This run uses the ASAP7 PDK with modified .lib files. The gates' delay, capacitance and power values were changed, so the results differ from those of the original ASAP7. The other PDK files (.lef, .gds, wire RC) are unchanged.

[src/rtl/serial_subtractor.sv]
// ============================================================================
// Module   : serial_subtractor
// Brief    : Bit-serial N-bit subtractor (a - b), LSB first, one borrow flop,
//            with per-stage borrow outputs and a start/done handshake.
// Revision : 1.0 - initial release
// ============================================================================
`default_nettype none

module serial_subtractor #(
  parameter int N = 4
) (
  input  logic         clk,
  input  logic         rst,
  input  logic         start,
  input  logic [N-1:0] a,
  input  logic [N-1:0] b,
  output logic         busy,
  output logic         done,
  output logic [N-1:0] diff,
  output logic [N-1:0] bo,
  output logic         neg
);

  localparam int CW = (N > 1) ? $clog2(N) : 1;
  localparam logic [CW-1:0] C_LAST = CW'(N - 1);

  typedef enum logic [1:0] {
    S_IDLE  = 2'd0,
    S_SHIFT = 2'd1,
    S_DONE  = 2'd2
  } state_t;

  state_t        r_state;
  logic [N-1:0]  r_sa;
  logic [N-1:0]  r_sb;
  logic          r_borrow;
  logic [CW-1:0] r_cnt;
  logic [N-1:0]  r_diff;
  logic [N-1:0]  r_bo;
  logic          r_neg;

  logic          w_d;
  logic          w_borrow_next;

  // Full-subtractor cell applied to the current LSBs of the shifting operands.
  assign w_d           = r_sa[0] ^ r_sb[0] ^ r_borrow;
  assign w_borrow_next = (~r_sa[0] & r_sb[0]) | (~(r_sa[0] ^ r_sb[0]) & r_borrow);

  always_ff @(posedge clk or posedge rst) begin
    if (rst) begin
      r_state  <= S_IDLE;
      r_sa     <= '0;
      r_sb     <= '0;
      r_borrow <= 1'b0;
      r_cnt    <= '0;
      r_diff   <= '0;
      r_bo     <= '0;
      r_neg    <= 1'b0;
    end else begin
      case (r_state)
        S_IDLE: begin
          if (start) begin
            r_sa     <= a;
            r_sb     <= b;
            r_borrow <= 1'b0;
            r_cnt    <= '0;
            r_diff   <= '0;
            r_bo     <= '0;
            r_neg    <= 1'b0;
            r_state  <= S_SHIFT;
          end
        end
        S_SHIFT: begin
          // Result bits enter at the MSB so bit 0 lands at diff[0] after N shifts.
          r_diff       <= {w_d, r_diff[N-1:1]};
          r_bo[r_cnt]  <= w_borrow_next;
          r_borrow     <= w_borrow_next;
          r_sa         <= {1'b0, r_sa[N-1:1]};
          r_sb         <= {1'b0, r_sb[N-1:1]};
          if (r_cnt == C_LAST) begin
            r_neg   <= w_borrow_next;
            r_state <= S_DONE;
          end else begin
            r_cnt <= r_cnt + CW'(1);
          end
        end
        S_DONE: begin
          r_state <= S_IDLE;
        end
        default: begin
          r_state <= S_IDLE;
        end
      endcase
    end
  end

  assign busy = (r_state != S_IDLE);
  assign done = (r_state == S_DONE);
  assign diff = r_diff;
  assign bo   = r_bo;
  assign neg  = r_neg;

endmodule

`default_nettype wire

[config.mk]
export PLATFORM = asap7
export DESIGN_NAME = serial_subtractor
export DESIGN_NICKNAME = d
export VERILOG_FILES = /design/src/rtl/serial_subtractor.sv
export SDC_FILE = /design/constraint.sdc
export NUM_CORES = 1
export LEC_CHECK = 0
export BC_NLDM_LIB_FILES = /design/modified/asap7sc7p5t_AO_RVT_FF_nldm_211120.lib /design/modified/asap7sc7p5t_INVBUF_RVT_FF_nldm_220122.lib /design/modified/asap7sc7p5t_OA_RVT_FF_nldm_211120.lib /design/modified/asap7sc7p5t_SIMPLE_RVT_FF_nldm_211120.lib /design/modified/asap7sc7p5t_SEQ_RVT_FF_nldm_220123.lib
export BUFFER_PORTS_ARGS = -buffer_cell BUFx2_ASAP7_75t_R
export CAP_MARGIN = 0
export CORE_MARGIN = 1
export CORE_UTILIZATION = 40
export CORNER = BC
export CTS_CLUSTER_DIAMETER = 25
export DETAILED_ROUTE_END_ITERATION = 6
export PLACE_DENSITY = 0.74
export SLEW_MARGIN = 20
export SYNTH_ARGS = -nofsm -noshare
export SYNTH_HDL_FRONTEND = slang
export SYNTH_SLANG_ARGS = --single-unit
[constraint.sdc]
# times in ps, capacitances in fF
create_clock -name clk -period 250 [get_ports clk]
set_input_delay 37.5 -clock clk [delete_from_list [all_inputs] [get_ports clk]]
set_output_delay 37.5 -clock clk [all_outputs]
set_load 5 [all_outputs]
[asap7_excerpts/config.mk]
# Excerpt of asap7/config.mk
# A value set with ?= is a default, which the design's own settings replace.
export DONT_USE_CELLS          = *x1p*_ASAP7* *xp*_ASAP7*
export DONT_USE_CELLS          += SDF* ICG*
export PLACE_DENSITY ?= 0.60
export MIN_ROUTING_LAYER       ?= M2
export MIN_CLK_ROUTING_LAYER   ?= M4
export MAX_ROUTING_LAYER       ?= M7
[asap7_excerpts/tech.lef]
# Excerpt of asap7/lef/asap7_tech_1x_201209.lef
LAYER M1
  TYPE ROUTING ;
  DIRECTION VERTICAL ;
  PITCH 0.036 ;
  WIDTH 0.018 ;
END M1
LAYER M2
  TYPE ROUTING ;
  DIRECTION HORIZONTAL ;
  WIDTH 0.018 ;
  PITCH 0.045 0.036 ;
END M2
LAYER M3
  TYPE ROUTING ;
  DIRECTION VERTICAL ;
  PITCH 0.036 ;
  WIDTH 0.018 ;
END M3
LAYER M4
  TYPE ROUTING ;
  DIRECTION HORIZONTAL ;
  PITCH 0.048 ;
  WIDTH 0.024 ;
END M4
LAYER M5
  TYPE ROUTING ;
  DIRECTION VERTICAL ;
  PITCH 0.048 ;
  WIDTH 0.024 ;
END M5
LAYER M6
  TYPE ROUTING ;
  DIRECTION HORIZONTAL ;
  PITCH 0.064 ;
  WIDTH 0.032 ;
END M6
LAYER M7
  TYPE ROUTING ;
  DIRECTION VERTICAL ;
  PITCH 0.064 ;
  WIDTH 0.032 ;
  TYPE ROUTING ;
  DIRECTION VERTICAL ;
END M7
# Excerpt of asap7/lef/asap7sc7p5t_28_R_1x_220121a.lef
SITE asap7sc7p5t
  CLASS CORE ;
  SIZE 0.054 BY 0.270 ;
END asap7sc7p5t
[asap7_excerpts/setRC.tcl]
# Excerpt of asap7/setRC.tcl
# Resistance in kohm and capacitance in fF, per um of wire. Final timing uses extracted values instead.
set_layer_rc -layer M2 -resistance 4.62311E-02 -capacitance 1.84542E-01
set_layer_rc -layer M3 -resistance 3.63251E-02 -capacitance 1.53955E-01
set_layer_rc -layer M4 -resistance 2.03083E-02 -capacitance 1.89434E-01
set_layer_rc -layer M5 -resistance 1.93005E-02 -capacitance 1.71593E-01
set_layer_rc -layer M6 -resistance 1.18619E-02 -capacitance 1.76146E-01
set_layer_rc -layer M7 -resistance 1.25311E-02 -capacitance 1.47030E-01
set_wire_rc -signal -resistance 3.23151E-02 -capacitance 1.73323E-01
set_wire_rc -clock -resistance 5.13971E-02 -capacitance 1.44549E-01
[asap7_excerpts/modified/cells.lib]
/* modified .lib (not the original values) */
/* An excerpt, not the whole library; the values are the modified ones that the flow read. Cells:
   for some kinds of gate, the type with the most instances after synthesis (run 1). It also covers
   part of the worst setup path after synthesis (run 1). Delay tables are given for some arcs of
   that path, cut to the rows and columns near its slews and loads. Where several tables fit an
   arc's edges, the slowest sets its delay; tables that set no delay on this path are left out.
   Further tables are examples, with their first few index points only. All files have the units and
   conditions of the first. Everything else is left out. */
/* /design/modified/asap7sc7p5t_AO_RVT_FF_nldm_211120.lib (modified) */
library (asap7sc7p5t_AO_RVT_FF_nldm_211120) {
  delay_model : table_lookup;
  capacitive_load_unit (1,ff);
  leakage_power_unit : "1pW";
  time_unit : "1ps";
  voltage_unit : "1V";
  nom_voltage : 0.77;
  lu_table_template (delay_template_7x7_x1) {
    variable_1 : input_net_transition;
    variable_2 : total_output_net_capacitance;
  }
  cell (AOI21x1_ASAP7_75t_R) {
    area : 0.11664;
    leakage_power () {
      value : 67.8658;
    }
    pin (Y) {
      direction : output;
      function : "(!A1 * !B) + (!A2 * !B)";
      timing () {
        related_pin : "B";
        timing_sense : negative_unate;
        timing_type : combinational;
        when : "(A1 * !A2)";
        cell_rise (delay_template_7x7_x1) {
          index_1 ("5, 10, 20");
          index_2 ("0.72, 1.44, 2.88");
          values ( \
            "4.39306, 5.49277, 7.67282", \
            "5.24586, 6.35831, 8.52536", \
            "6.63769, 8.03573, 10.3714" \
          );
        }
      }
    }
    pin (A1) {
      direction : input;
      capacitance : 1.37617;
      rise_capacitance : 1.35784;
      fall_capacitance : 1.37617;
    }
    pin (A2) {
      direction : input;
      capacitance : 1.20964;
      rise_capacitance : 1.20861;
      fall_capacitance : 1.20964;
    }
    pin (B) {
      direction : input;
      capacitance : 1.3782;
      rise_capacitance : 1.3782;
      fall_capacitance : 1.37543;
    }
  }
}
/* /design/modified/asap7sc7p5t_INVBUF_RVT_FF_nldm_220122.lib (modified) */
library (asap7sc7p5t_INVBUF_RVT_FF_nldm_211120) {
  lu_table_template (delay_template_7x7_x1) {
    variable_1 : input_net_transition;
    variable_2 : total_output_net_capacitance;
  }
  power_lut_template (power_template_7x7_x1) {
    variable_1 : input_transition_time;
    variable_2 : total_output_net_capacitance;
  }
  cell (BUFx3_ASAP7_75t_R) {
    area : 0.08748;
    leakage_power () {
      value : 96.5441;
    }
    pin (Y) {
      direction : output;
      function : "A";
      timing () {
        related_pin : "A";
        timing_sense : positive_unate;
        timing_type : combinational;
        cell_rise (delay_template_7x7_x1) {
          index_1 ("5, 10");
          index_2 ("1.44, 2.88, 5.76");
          values ( \
            "9.0473, 10.3511, 12.6114", \
            "10.2397, 11.5265, 13.7782" \
          );
        }
      }
    }
    pin (A) {
      direction : input;
      capacitance : 0.915437;
      rise_capacitance : 0.915243;
      fall_capacitance : 0.915437;
    }
  }
  cell (INVx1_ASAP7_75t_R) {
    area : 0.04374;
    leakage_power () {
      value : 22.179;
    }
    pin (Y) {
      direction : output;
      function : "!A";
      timing () {
        related_pin : "A";
        timing_sense : negative_unate;
        timing_type : combinational;
        cell_fall (delay_template_7x7_x1) {
          index_1 ("20, 40, 80");
          index_2 ("2.88, 5.76");
          values ( \
            "10.6256, 15.7244", \
            "13.8338, 20.1649", \
            "17.7755, 26.3639" \
          );
        }
      }
      internal_power () {
        related_pin : "A";
        rise_power (power_template_7x7_x1) {
          index_1 ("5, 10, 20");
          index_2 ("0.72, 1.44, 2.88");
          values ( \
            "0.266955, 0.274939, 0.28149", \
            "0.257032, 0.261837, 0.2667", \
            "0.260498, 0.262376, 0.263942" \
          );
        }
      }
    }
    pin (A) {
      direction : input;
      capacitance : 0.752088;
      rise_capacitance : 0.752046;
      fall_capacitance : 0.752088;
    }
  }
}
/* /design/modified/asap7sc7p5t_OA_RVT_FF_nldm_211120.lib (modified) */
library (asap7sc7p5t_OA_RVT_FF_nldm_211120) {
  lu_table_template (delay_template_7x7_x1) {
    variable_1 : input_net_transition;
    variable_2 : total_output_net_capacitance;
  }
  cell (OA211x2_ASAP7_75t_R) {
    area : 0.11664;
    leakage_power () {
      value : 72.5142;
    }
    pin (Y) {
      direction : output;
      function : "(A1 * B * C) + (A2 * B * C)";
      timing () {
        related_pin : "C";
        timing_sense : positive_unate;
        timing_type : combinational;
        when : "(A1 * A2 * B)";
        cell_fall (delay_template_7x7_x1) {
          index_1 ("5, 10");
          index_2 ("1.44, 2.88");
          values ( \
            "23.8865, 26.4423", \
            "25.2301, 27.7977" \
          );
        }
      }
    }
    pin (A1) {
      direction : input;
      capacitance : 0.654811;
      rise_capacitance : 0.649333;
      fall_capacitance : 0.654811;
    }
    pin (A2) {
      direction : input;
      capacitance : 0.690207;
      rise_capacitance : 0.689781;
      fall_capacitance : 0.690207;
    }
    pin (B) {
      direction : input;
      capacitance : 0.528791;
      rise_capacitance : 0.528791;
      fall_capacitance : 0.520652;
    }
    pin (C) {
      direction : input;
      capacitance : 0.541186;
      rise_capacitance : 0.541186;
      fall_capacitance : 0.531362;
    }
  }
}
/* /design/modified/asap7sc7p5t_SIMPLE_RVT_FF_nldm_211120.lib (modified) */
library (asap7sc7p5t_SIMPLE_RVT_FF_nldm_250407) {
  lu_table_template (delay_template_7x7) {
    variable_1 : input_net_transition;
    variable_2 : total_output_net_capacitance;
  }
  power_lut_template (power_template_7x7) {
    variable_1 : input_transition_time;
    variable_2 : total_output_net_capacitance;
  }
  cell (AND4x1_ASAP7_75t_R) {
    area : 0.10206;
    cell_leakage_power : 52.3301;
    leakage_power () {
      value : 52.3301;
    }
    pin (Y) {
      direction : output;
      function : "(A * B * C * D)";
      timing () {
        related_pin : "A";
        timing_sense : positive_unate;
        timing_type : combinational;
        cell_rise (delay_template_7x7) {
          index_1 ("5, 10, 20");
          index_2 ("0.72, 1.44, 2.88");
          values ( \
            "17.8922, 20.6044, 25.1572", \
            "18.9804, 21.6913, 26.2328", \
            "21.4161, 24.1148, 28.6425" \
          );
        }
      }
    }
    pin (A) {
      direction : input;
      capacitance : 0.841715;
      rise_capacitance : 0.840177;
      fall_capacitance : 0.841715;
    }
    pin (B) {
      direction : input;
      capacitance : 0.78574;
      rise_capacitance : 0.78574;
      fall_capacitance : 0.772244;
    }
    pin (C) {
      direction : input;
      capacitance : 0.783502;
      rise_capacitance : 0.783502;
      fall_capacitance : 0.768809;
    }
    pin (D) {
      direction : input;
      capacitance : 0.806472;
      rise_capacitance : 0.806472;
      fall_capacitance : 0.790845;
    }
  }
  cell (FAx1_ASAP7_75t_R) {
    area : 0.20412;
    cell_leakage_power : 148.339;
    leakage_power () {
      value : 148.339;
    }
    pin (CON) {
      direction : output;
      function : "(!A * !B) + (!A * !CI) + (!B * !CI)";
      timing () {
        related_pin : "A";
        timing_sense : negative_unate;
        timing_type : combinational;
        cell_rise (delay_template_7x7) {
          index_1 ("5, 10, 20");
          index_2 ("0.72, 1.44");
          values ( \
            "9.97273, 12.6565", \
            "10.9343, 13.627", \
            "12.6932, 15.3858" \
          );
        }
      }
    }
    pin (SN) {
      direction : output;
      function : "(A * B * !CI) + (A * !B * CI) + (!A * B * CI) + (!A * !B * !CI)";
    }
    pin (A) {
      direction : input;
      capacitance : 2.20674;
      rise_capacitance : 2.20674;
      fall_capacitance : 2.20471;
    }
    pin (B) {
      direction : input;
      capacitance : 2.42134;
      rise_capacitance : 2.41781;
      fall_capacitance : 2.42134;
    }
    pin (CI) {
      direction : input;
      capacitance : 1.78339;
      rise_capacitance : 1.78096;
      fall_capacitance : 1.78339;
    }
  }
  cell (NAND2x1_ASAP7_75t_R) {
    area : 0.08748;
    cell_leakage_power : 54.7671;
    leakage_power () {
      value : 54.7671;
    }
    pin (Y) {
      direction : output;
      function : "(!A) + (!B)";
      timing () {
        related_pin : "A";
        timing_sense : negative_unate;
        timing_type : combinational;
        cell_rise (delay_template_7x7) {
          index_1 ("5, 10");
          index_2 ("0.72, 1.44");
          values ( \
            "6.35905, 8.0009", \
            "7.70306, 9.35472" \
          );
        }
      }
    }
    pin (A) {
      direction : input;
      capacitance : 1.07898;
      rise_capacitance : 1.07898;
      fall_capacitance : 1.04531;
    }
    pin (B) {
      direction : input;
      capacitance : 1.08055;
      rise_capacitance : 1.07894;
      fall_capacitance : 1.08055;
    }
  }
  cell (NOR2x1_ASAP7_75t_R) {
    area : 0.08748;
    cell_leakage_power : 35.3221;
    leakage_power () {
      value : 35.3221;
    }
    pin (Y) {
      direction : output;
      function : "(!A * !B)";
      timing () {
        related_pin : "A";
        timing_sense : negative_unate;
        timing_type : combinational;
        cell_rise (delay_template_7x7) {
          index_1 ("5, 10");
          index_2 ("0.72, 1.44, 2.88");
          values ( \
            "6.10934, 7.81028, 11.1371", \
            "7.20671, 8.96194, 12.3054" \
          );
        }
      }
    }
    pin (A) {
      direction : input;
      capacitance : 1.38359;
      rise_capacitance : 1.33699;
      fall_capacitance : 1.38359;
    }
    pin (B) {
      direction : input;
      capacitance : 1.40232;
      rise_capacitance : 1.40232;
      fall_capacitance : 1.39983;
    }
  }
  cell (OR3x1_ASAP7_75t_R) {
    area : 0.08748;
    cell_leakage_power : 48.0524;
    leakage_power () {
      value : 48.0524;
    }
    pin (Y) {
      direction : output;
      function : "(A) + (B) + (C)";
      timing () {
        related_pin : "B";
        timing_sense : positive_unate;
        timing_type : combinational;
        cell_fall (delay_template_7x7) {
          index_1 ("20, 40");
          index_2 ("0.72, 1.44, 2.88");
          values ( \
            "24.7223, 27.5336, 32.222", \
            "28.5863, 31.49, 36.332" \
          );
        }
      }
      internal_power () {
        related_pin : "C";
        rise_power (power_template_7x7) {
          index_1 ("5, 10, 20");
          index_2 ("0.72, 1.44, 2.88");
          values ( \
            "0.389531, 0.402278, 0.412741", \
            "0.379834, 0.38997, 0.401976", \
            "0.370737, 0.379802, 0.390973" \
          );
        }
      }
    }
    pin (A) {
      direction : input;
      capacitance : 0.830193;
      rise_capacitance : 0.830193;
      fall_capacitance : 0.828633;
    }
    pin (B) {
      direction : input;
      capacitance : 0.778747;
      rise_capacitance : 0.763854;
      fall_capacitance : 0.778747;
    }
    pin (C) {
      direction : input;
      capacitance : 0.82076;
      rise_capacitance : 0.804117;
      fall_capacitance : 0.82076;
    }
  }
  cell (TIEHIx1_ASAP7_75t_R) {
    area : 0.04374;
    cell_leakage_power : 0.985924;
    leakage_power () {
      value : 0.985924;
    }
    pin (H) {
      direction : output;
      function : "1";
    }
  }
}
/* /design/modified/asap7sc7p5t_SEQ_RVT_FF_nldm_220123.lib (modified) */
library (asap7sc7p5t_SEQ_RVT_FF_nldm_220123) {
  lu_table_template (delay_template_7x7) {
    variable_1 : input_net_transition;
    variable_2 : total_output_net_capacitance;
  }
  power_lut_template (passive_power_template_7x1) {
    variable_1 : input_transition_time;
  }
  cell (DFFASRHQNx1_ASAP7_75t_R) {
    area : 0.37908;
    leakage_power () {
      value : 230.712;
    }
    pin (QN) {
      direction : output;
      function : "IQN";
      timing () {
        related_pin : "CLK";
        timing_sense : non_unate;
        timing_type : rising_edge;
        cell_rise (delay_template_7x7) {
          index_1 ("5, 10");
          index_2 ("2.88, 5.76");
          values ( \
            "48.6207, 58.7826", \
            "50.2251, 60.3849" \
          );
        }
      }
    }
    pin (CLK) {
      direction : input;
      capacitance : 0.679255;
      rise_capacitance : 0.679255;
      fall_capacitance : 0.678993;
      internal_power () {
        when : "(!D * !RESETN * !SETN * !QN)";
        rise_power (passive_power_template_7x1) {
          index_1 ("5, 10");
          values ( \
            "0.364605, 0.359329" \
          );
        }
      }
    }
    pin (D) {
      direction : input;
      capacitance : 0.841629;
      rise_capacitance : 0.841629;
      fall_capacitance : 0.83769;
    }
    pin (RESETN) {
      direction : input;
      capacitance : 1.08393;
      rise_capacitance : 1.08393;
      fall_capacitance : 1.08041;
    }
    pin (SETN) {
      direction : input;
      capacitance : 1.57202;
      rise_capacitance : 1.56885;
      fall_capacitance : 1.57202;
    }
    ff (IQN,IQNN) {
      clear : "!SETN";
      clocked_on : "CLK";
      next_state : "!D";
      preset : "!RESETN";
    }
  }
}
Results with the modified .lib:
* The excerpt's cells in the synthesized netlist (run 1) *
instances and area
  library cell      number  area (um2)
  INVx1             25      1.094
  DFFASRHQNx1       22      8.340
  OR3x1             8       0.700
  AOI21x1           6       0.700
  OA211x2           6       0.700
  NOR2x1            4       0.350
  AND4x1            3       0.306
  BUFx3             3       0.262
  NAND2x1           3       0.262
  FAx1              1       0.204
  TIEHIx1           1       0.044
  other types (12)  28      3.062
  total             110     16.023

* Slew, load and delay along the worst setup path after synthesis (run 1) *
OpenSTA, ideal clock, no wires.

start of the path
  kind = flip-flop to flip-flop
  launch clock arrival = 0.0 ps

arcs
  library cell  pins       edges         input slew (ps)  load capacitance (fF)  cell delay (ps)  output arrival (ps)
  DFFASRHQNx1   CLK -> QN  rise -> rise  0.0              4.15                   51.5             51.5
  INVx1         A -> Y     rise -> fall  36.4             5.58                   19.0             70.5
  OR3x1         B -> Y     fall -> fall  25.0             0.53                   25.0             95.4
  OA211x2       C -> Y     fall -> fall  8.7              1.38                   24.8             120.2
  AOI21x1       B -> Y     fall -> rise  9.8              0.84                   5.4              125.6

at the end point
  data arrival time = 125.6 ps
  data required time = 234.6 ps
  slack = 109.0 ps

Results with the modified .lib:
==> impl_results.md, run 1 <==
- Most frequent cells after synthesis: INVx1 (25), DFFASRHQNx1 (22), OR3x1 (8)
- Worst-Margin Slew: 130.5 ps
- Ant diodes: 0
- Cells after Synth: 110
- Main area contributors after synthesis: DFFASRHQNx1 (52%), INVx1 (6.8%), AOI21x1 (4.4%)
- Adder-cell share of the synthesized area: 1.274%
- Worst hold path class: in -> reg
- Tmin final: 187.7 ps
- Vias in the first global route: 1059
- Clock slew at reported path FFs: 25 ps
- Vias: 1079
- Gr usage total: 5.157%
- Core Util, Final: 49.93%
- Initial DRC count: 34
- Arrival @ worst endpoint: 150 ps
- Routed vias/inst: 5.533
- Netlist cell types: 23
- Crit share post-route: 75.10%
- Die ar.: 69.37 um2
- Pin count of the biggest net entering global routing: 23
- Ys Warns: 1
- Share of cells above drive strength 1: 24.83%
- Power per Cell Area: 42000 nW/um2
- Ys async rst share: 100.0%
- Fmax: 5.327 GHz
- P_leak: 0.006903 uW
- Post-synth top area cell: DFFASRHQNx1
- Kind of critical path: reg -> out
- Clk Latency, worst-skew pair: 29 ps
- Mean Syn Cell Area: 0.1457 um2
- Total of max-cap violations: 0
- CP endpoint kind: output pin
- Avg WL per Cell: 1.395 um
- CTS tree: done
- R2R Path Start: r_state[0]
- CTS Buffer Depth: 2
- Seq/Total Area, Yosys: 52.05%
- Starting density of the core: 41.19%
- Top Ports: 22
- Antenna viol nets, final: 0
- Worst Clk Skew: 2.603 ps
- Worst Min Path Start: a[3]
- Final Power: 815.7 uW
- Detailed placer's ending HPWL: 209.8 um
- Total gr overflow: 0
- Largest family of logic cells by synthesized area: compound AO/OA/AOI/OAI gates
- CP Max Fanout: 10
- Sequential cell area: 8.340 um2
- Postcts setup bufs: 0
- Top-area cell type share of the netlist area: 52.05%
- Most common cell in the netlist: INVx1
- DRC errors left: 0
- Area after DPL: 19.20 um2
- Row count: 23
- Core area: 38.90 um2
- Critical Path Start: r_state[0]
- Finished Cell Area: 19.42 um2
- Startpoint types: register
- Top_reg_cell synth: DFFASRHQNx1
- Post-synthesis simple-gate area fraction: 12.37%
- GP Congestion: 0.4829
- H-tree levels: 1
- Fin. Hold Viols: 0
- Post-route setup TNS: 0 ps
- XOR/XNOR share of the synthesized area: 0%
- Filler Cell Count: 198
- Num CTS Buffers: 3
- Critical Path RT: 213 ps
- Status: finished, final reports clean
- Pre-antenna DRT Iters: 2
- Yosys reg bits: 22
- CTS Sinks: 22
- Area grow syn2layout: 21.20%
- RSZ-0062 raised after global routing: no
- Nets: 163
- Die width: 8.329 um
- # setup viols final: 0
- Port buffer count: 21
- CTS resizes: 0
- First-pass GRT wire length: 445 um
- Max-slew violation count: 0
- Cts hold-fix bufs: 0
- Relative slew slack: 59.22%
- Final WL: 272 um
- Mapped Area: 16.02 um2
- Max VDD drop: 8.185 mV
- Compound-Gate Fraction of Synth Area: 22.29%
- DIE HEIGHT: 8.329 um
- Multi-input gate area: 5.759 um2
- Worst hold slack: 9.670 ps
- Clock Tree Root: BUFx2
state kept, by name, indices dropped and copies added, names as in the netlist:
| name | count |
|---|---|
| r_sa | 4 |
| bo | 4 |
| r_state | 2 |
| diff | 4 |
| r_borrow | 1 |
| r_sb | 4 |
| neg | 1 |
| r_cnt | 2 |
routing by layer:
metal | up-vias | wire length, um | track usage [%]
M2 | 585 | 98 | 10.31
M3 | 60 | 132 | 10.19
M5 | 0 | 18 | 3.050
M1 | 417 | - | -
M4 | 17 | 23 | 1.936
M7 | - | 0 | 0
M6 | 0 | 0 | 0
cell type report:
class                   count  share of cell area, %
flip-flops and latches     22                  42.94
multi-input cells          54                  29.65
repair buffers             22                  8.333
well taps                  46                  6.907
inverters                  26                  6.081
tie cells                  22                  4.955
clock buffers               3                  1.126
power breakdown:
group	switching (uW)	internal, uW	leakage [uW]	total [uW]
logic	240	202	0.00385	442
clock network	48.3	27.5	0.0000965	75.8
registers	68.0	230	0.00295	298
total	356	460	0.00690	816
per-stage QoR:
stage | cells | setup WS [ps]
final | 195 | 62.26
after global routing | 195 | 58.55
after global placement | 192 | 86.45
after floorplan | 131 | 109.0
after CTS | 195 | 61.89
after detailed placement | 192 | 85.10
cell usage in the layout (no fill, tap or decap), types with 4 or more instances in the layout:
| master | count |
|---|---|
| AO21x1 | 4 |
| AO32x1 | 5 |
| AOI21x1 | 6 |
| BUFx2 | 24 |
| DFFASRHQNx1 | 22 |
| INVx1 | 25 |
| NOR2x1 | 4 |
| OA211x2 | 6 |
| OAI21x1 | 4 |
| OR3x1 | 8 |
| TIEHIx1 | 22 |
path summary, 6_finish.rpt:
path	end	slack, ps	cells past startpoint
min in group asynchronous	r_sb[0]	29	2
hold / removal	r_sa[3]	10	2
setup reg to reg	bo[1]	81	4
max in group asynchronous	bo[1]	198	2
hold reg to reg	r_sb[0]	39	1
setup / recovery	done	62	2
cells by family after synthesis:
family	Yosys count
buf+inv	33
compound gates	31
simple gates	22
flops	22
fa+ha+maj	1
other cells	1
critical path: stages (launching register included):
cell and delay, ps:
DFFASRHQNx1 79, AND2x2 26, BUFx2 15
Power figures use the tool's default switching activity.
==> inputs of run 2 (changes only) <==
Settings changed: PLACE_DENSITY 0.74 to 0.76.
Clock period 250 ps to 160 ps, I/O delays scaled along.
Results with the modified .lib:
==> run 2 against run 1 <==
Combinational power increased by 70%. Clock skew increased by 0.12 ps. Die area unchanged.
==> impl_results.md, run 2 (synthesized netlist as in run 1, its figures left out) <==
- CTS Buffer Depth: 2
- P_leak: 0.007178 uW
- CTS Sinks: 22
- Arrival @ worst endpoint: 131 ps
- Worst Clk Skew: 2.727 ps
- Max VDD drop: 13.32 mV
- Worst-Margin Slew: 128.9 ps
- Clock slew at reported path FFs: 27 ps
- DR WL M3: 137 um
- Num CTS Buffers: 3
- Routed vias/inst: 5.595
- Filler Cell Count: 205
- Reg2Reg Setup Slack: 14 ps
- Commonest cells after routing, fill and taps aside: BUFx2 (26), INVx1 (25), DFFASRHQNx1 (22), TIEHIx1 (22), OR3x1 (8)
- DIE HEIGHT: 8.329 um
- Fin. Hold Viols: 0
- M2 WL: 101 um
- First-pass GRT wire length: 461 um
- Multi-input gate area: 5.759 um2
- Startpoint types: register
- R2R Path Start: r_state[0]
- Sequential share of power: 32.9%
- Ant diodes: 0
- Core area: 38.90 um2
- CP endpoint kind: output pin
- Crit path cell chain: INVx1, AND2x2, BUFx2
- Total gr overflow: 0
- CP max-delay cell: DFFASRHQNx1
- Antenna viol nets, final: 0
- Crit path to: done
- Pre-antenna DRT Iters: 2
- Row count: 23
- Crit Reg-Reg Endpoint: bo[1]
- CTS resizes: 0
- Post-route setup TNS: 0 ps
- RSZ-0062 raised after global routing: no
- # setup viols final: 0
- Port buffer count: 21
- Most common cell after layout, fill and taps aside: BUFx2
- Sequential cell area: 8.340 um2
- Postcts setup bufs: 0
- Die ar.: 69.37 um2
- Final WL: 278 um
- CTS tree: done
- Power per Cell Area: 67300 nW/um2
- Pin count of the biggest net entering global routing: 23
- Post-route worst setup slack: 4.560 ps
- CP peak stage delay: 50 ps
- Critical Path Start: r_state[1]
- Nets: 167
- M4 wire length: 25 um
- Area grow syn2layout: 24.30%
- Combinational share of power: 56.0%
- Status: finished, final reports clean
- Total of max-cap violations: 0
- GP Congestion: 0.4770
- Detailed placer's ending HPWL: 211.9 um
- Initial DRC count: 48
- Internal: 771.1 uW
- Pre-CTS WS: 19.32 ps
- Kind of critical path: reg -> out
- Die width: 8.329 um
- H-tree levels: 1
- Clock Tree Root: BUFx2
- Gr usage total: 5.274%
- Max-slew violation count: 0
- Share of cells above drive strength 1: 27.27%
- Sw frac: 42.47%
- DRC errors left: 0
- Worst hold path class: in -> reg
- Clk pwr share: 11.1%
- Fmax: 6.433 GHz
- Worst Min Path Start: a[3]
- Vias: 1119
- R2R cell count: 5
- Starting density of the core: 41.19%
- Relative slew slack: 59.72%
- Top Ports: 22
- Crit share post-route: 97.15%
- Vias in the first global route: 1099
- Clk Latency, worst-skew pair: 30 ps
- Critical Path RT: 136 ps
- CP Max Fanout: 7
- Tmin final: 155.4 ps
- Cts hold-fix bufs: 2
- NetSw: 569.2 uW
- Final Power: 1340 uW
- Avg WL per Cell: 1.390 um
## run 2: cell types whose count changed in the layout (fill, tap and decap cells not counted), sizes merged
cell / before / now
BUF: 25 / 30
## run 2: metal layers
metal  vias up  GRT usage [%]  share of wire, %
M7           -              0                 0
M2         614          11.36                36
M6           0              0                 0
M4          17          1.754               9.0
M3          60          10.52                49
M5           2          2.287               4.7
M1         426              -                 -
## run 2: how the worst min path moves through the flow
stage                   end  slack [ps]  cells after the start
floorplan           r_sa[3]          22                      1
detailed placement  r_sa[3]          31                      2
CTS                 r_sa[3]           4                      3
global route        r_sb[3]           3                      3
global placement    r_sa[3]          31                      2
finish              r_sa[3]           4                      3
## run 2: layout make-up
cell class / count / area share (%)
timing repair buffer: 26 / 10.03
sequential: 22 / 41.87
tie: 22 / 4.832
inverter: 26 / 5.930
multi-input combinational: 54 / 28.92
tap: 46 / 6.735
clock buffer: 4 / 1.684
## run 2: through the flow
stage	std cells	cell area, um2	util (%)	hold WS, ps
floorplan	131	16.94	-	21.91
global placement	194	19.44	49.96	30.69
detailed placement	194	19.44	49.96	30.94
CTS	200	19.92	51.20	4.474
global route	200	19.92	51.20	3.454
finish	200	19.92	51.20	4.120
## run 2: power groups by stage
| stage | clock network [uW] | registers [uW] | logic [uW] |
|---|---|---|---|
| 5_1_grt | 154 | 448 | 780 |
| 2_1_floorplan | 0 | 439 | 674 |
| 3_3_place_gp | 0 | 447 | 740 |
| 6_report | 149 | 441 | 750 |
| 4_1_cts | 149 | 442 | 753 |
| 3_5_place_dp | 0 | 450 | 748 |
## run 2: worst max-delay path: cells and delay by family (launching register included)
kind	cells	cell delay [ps]
buf+inv	2	31
simple gates	1	19
flops	1	50
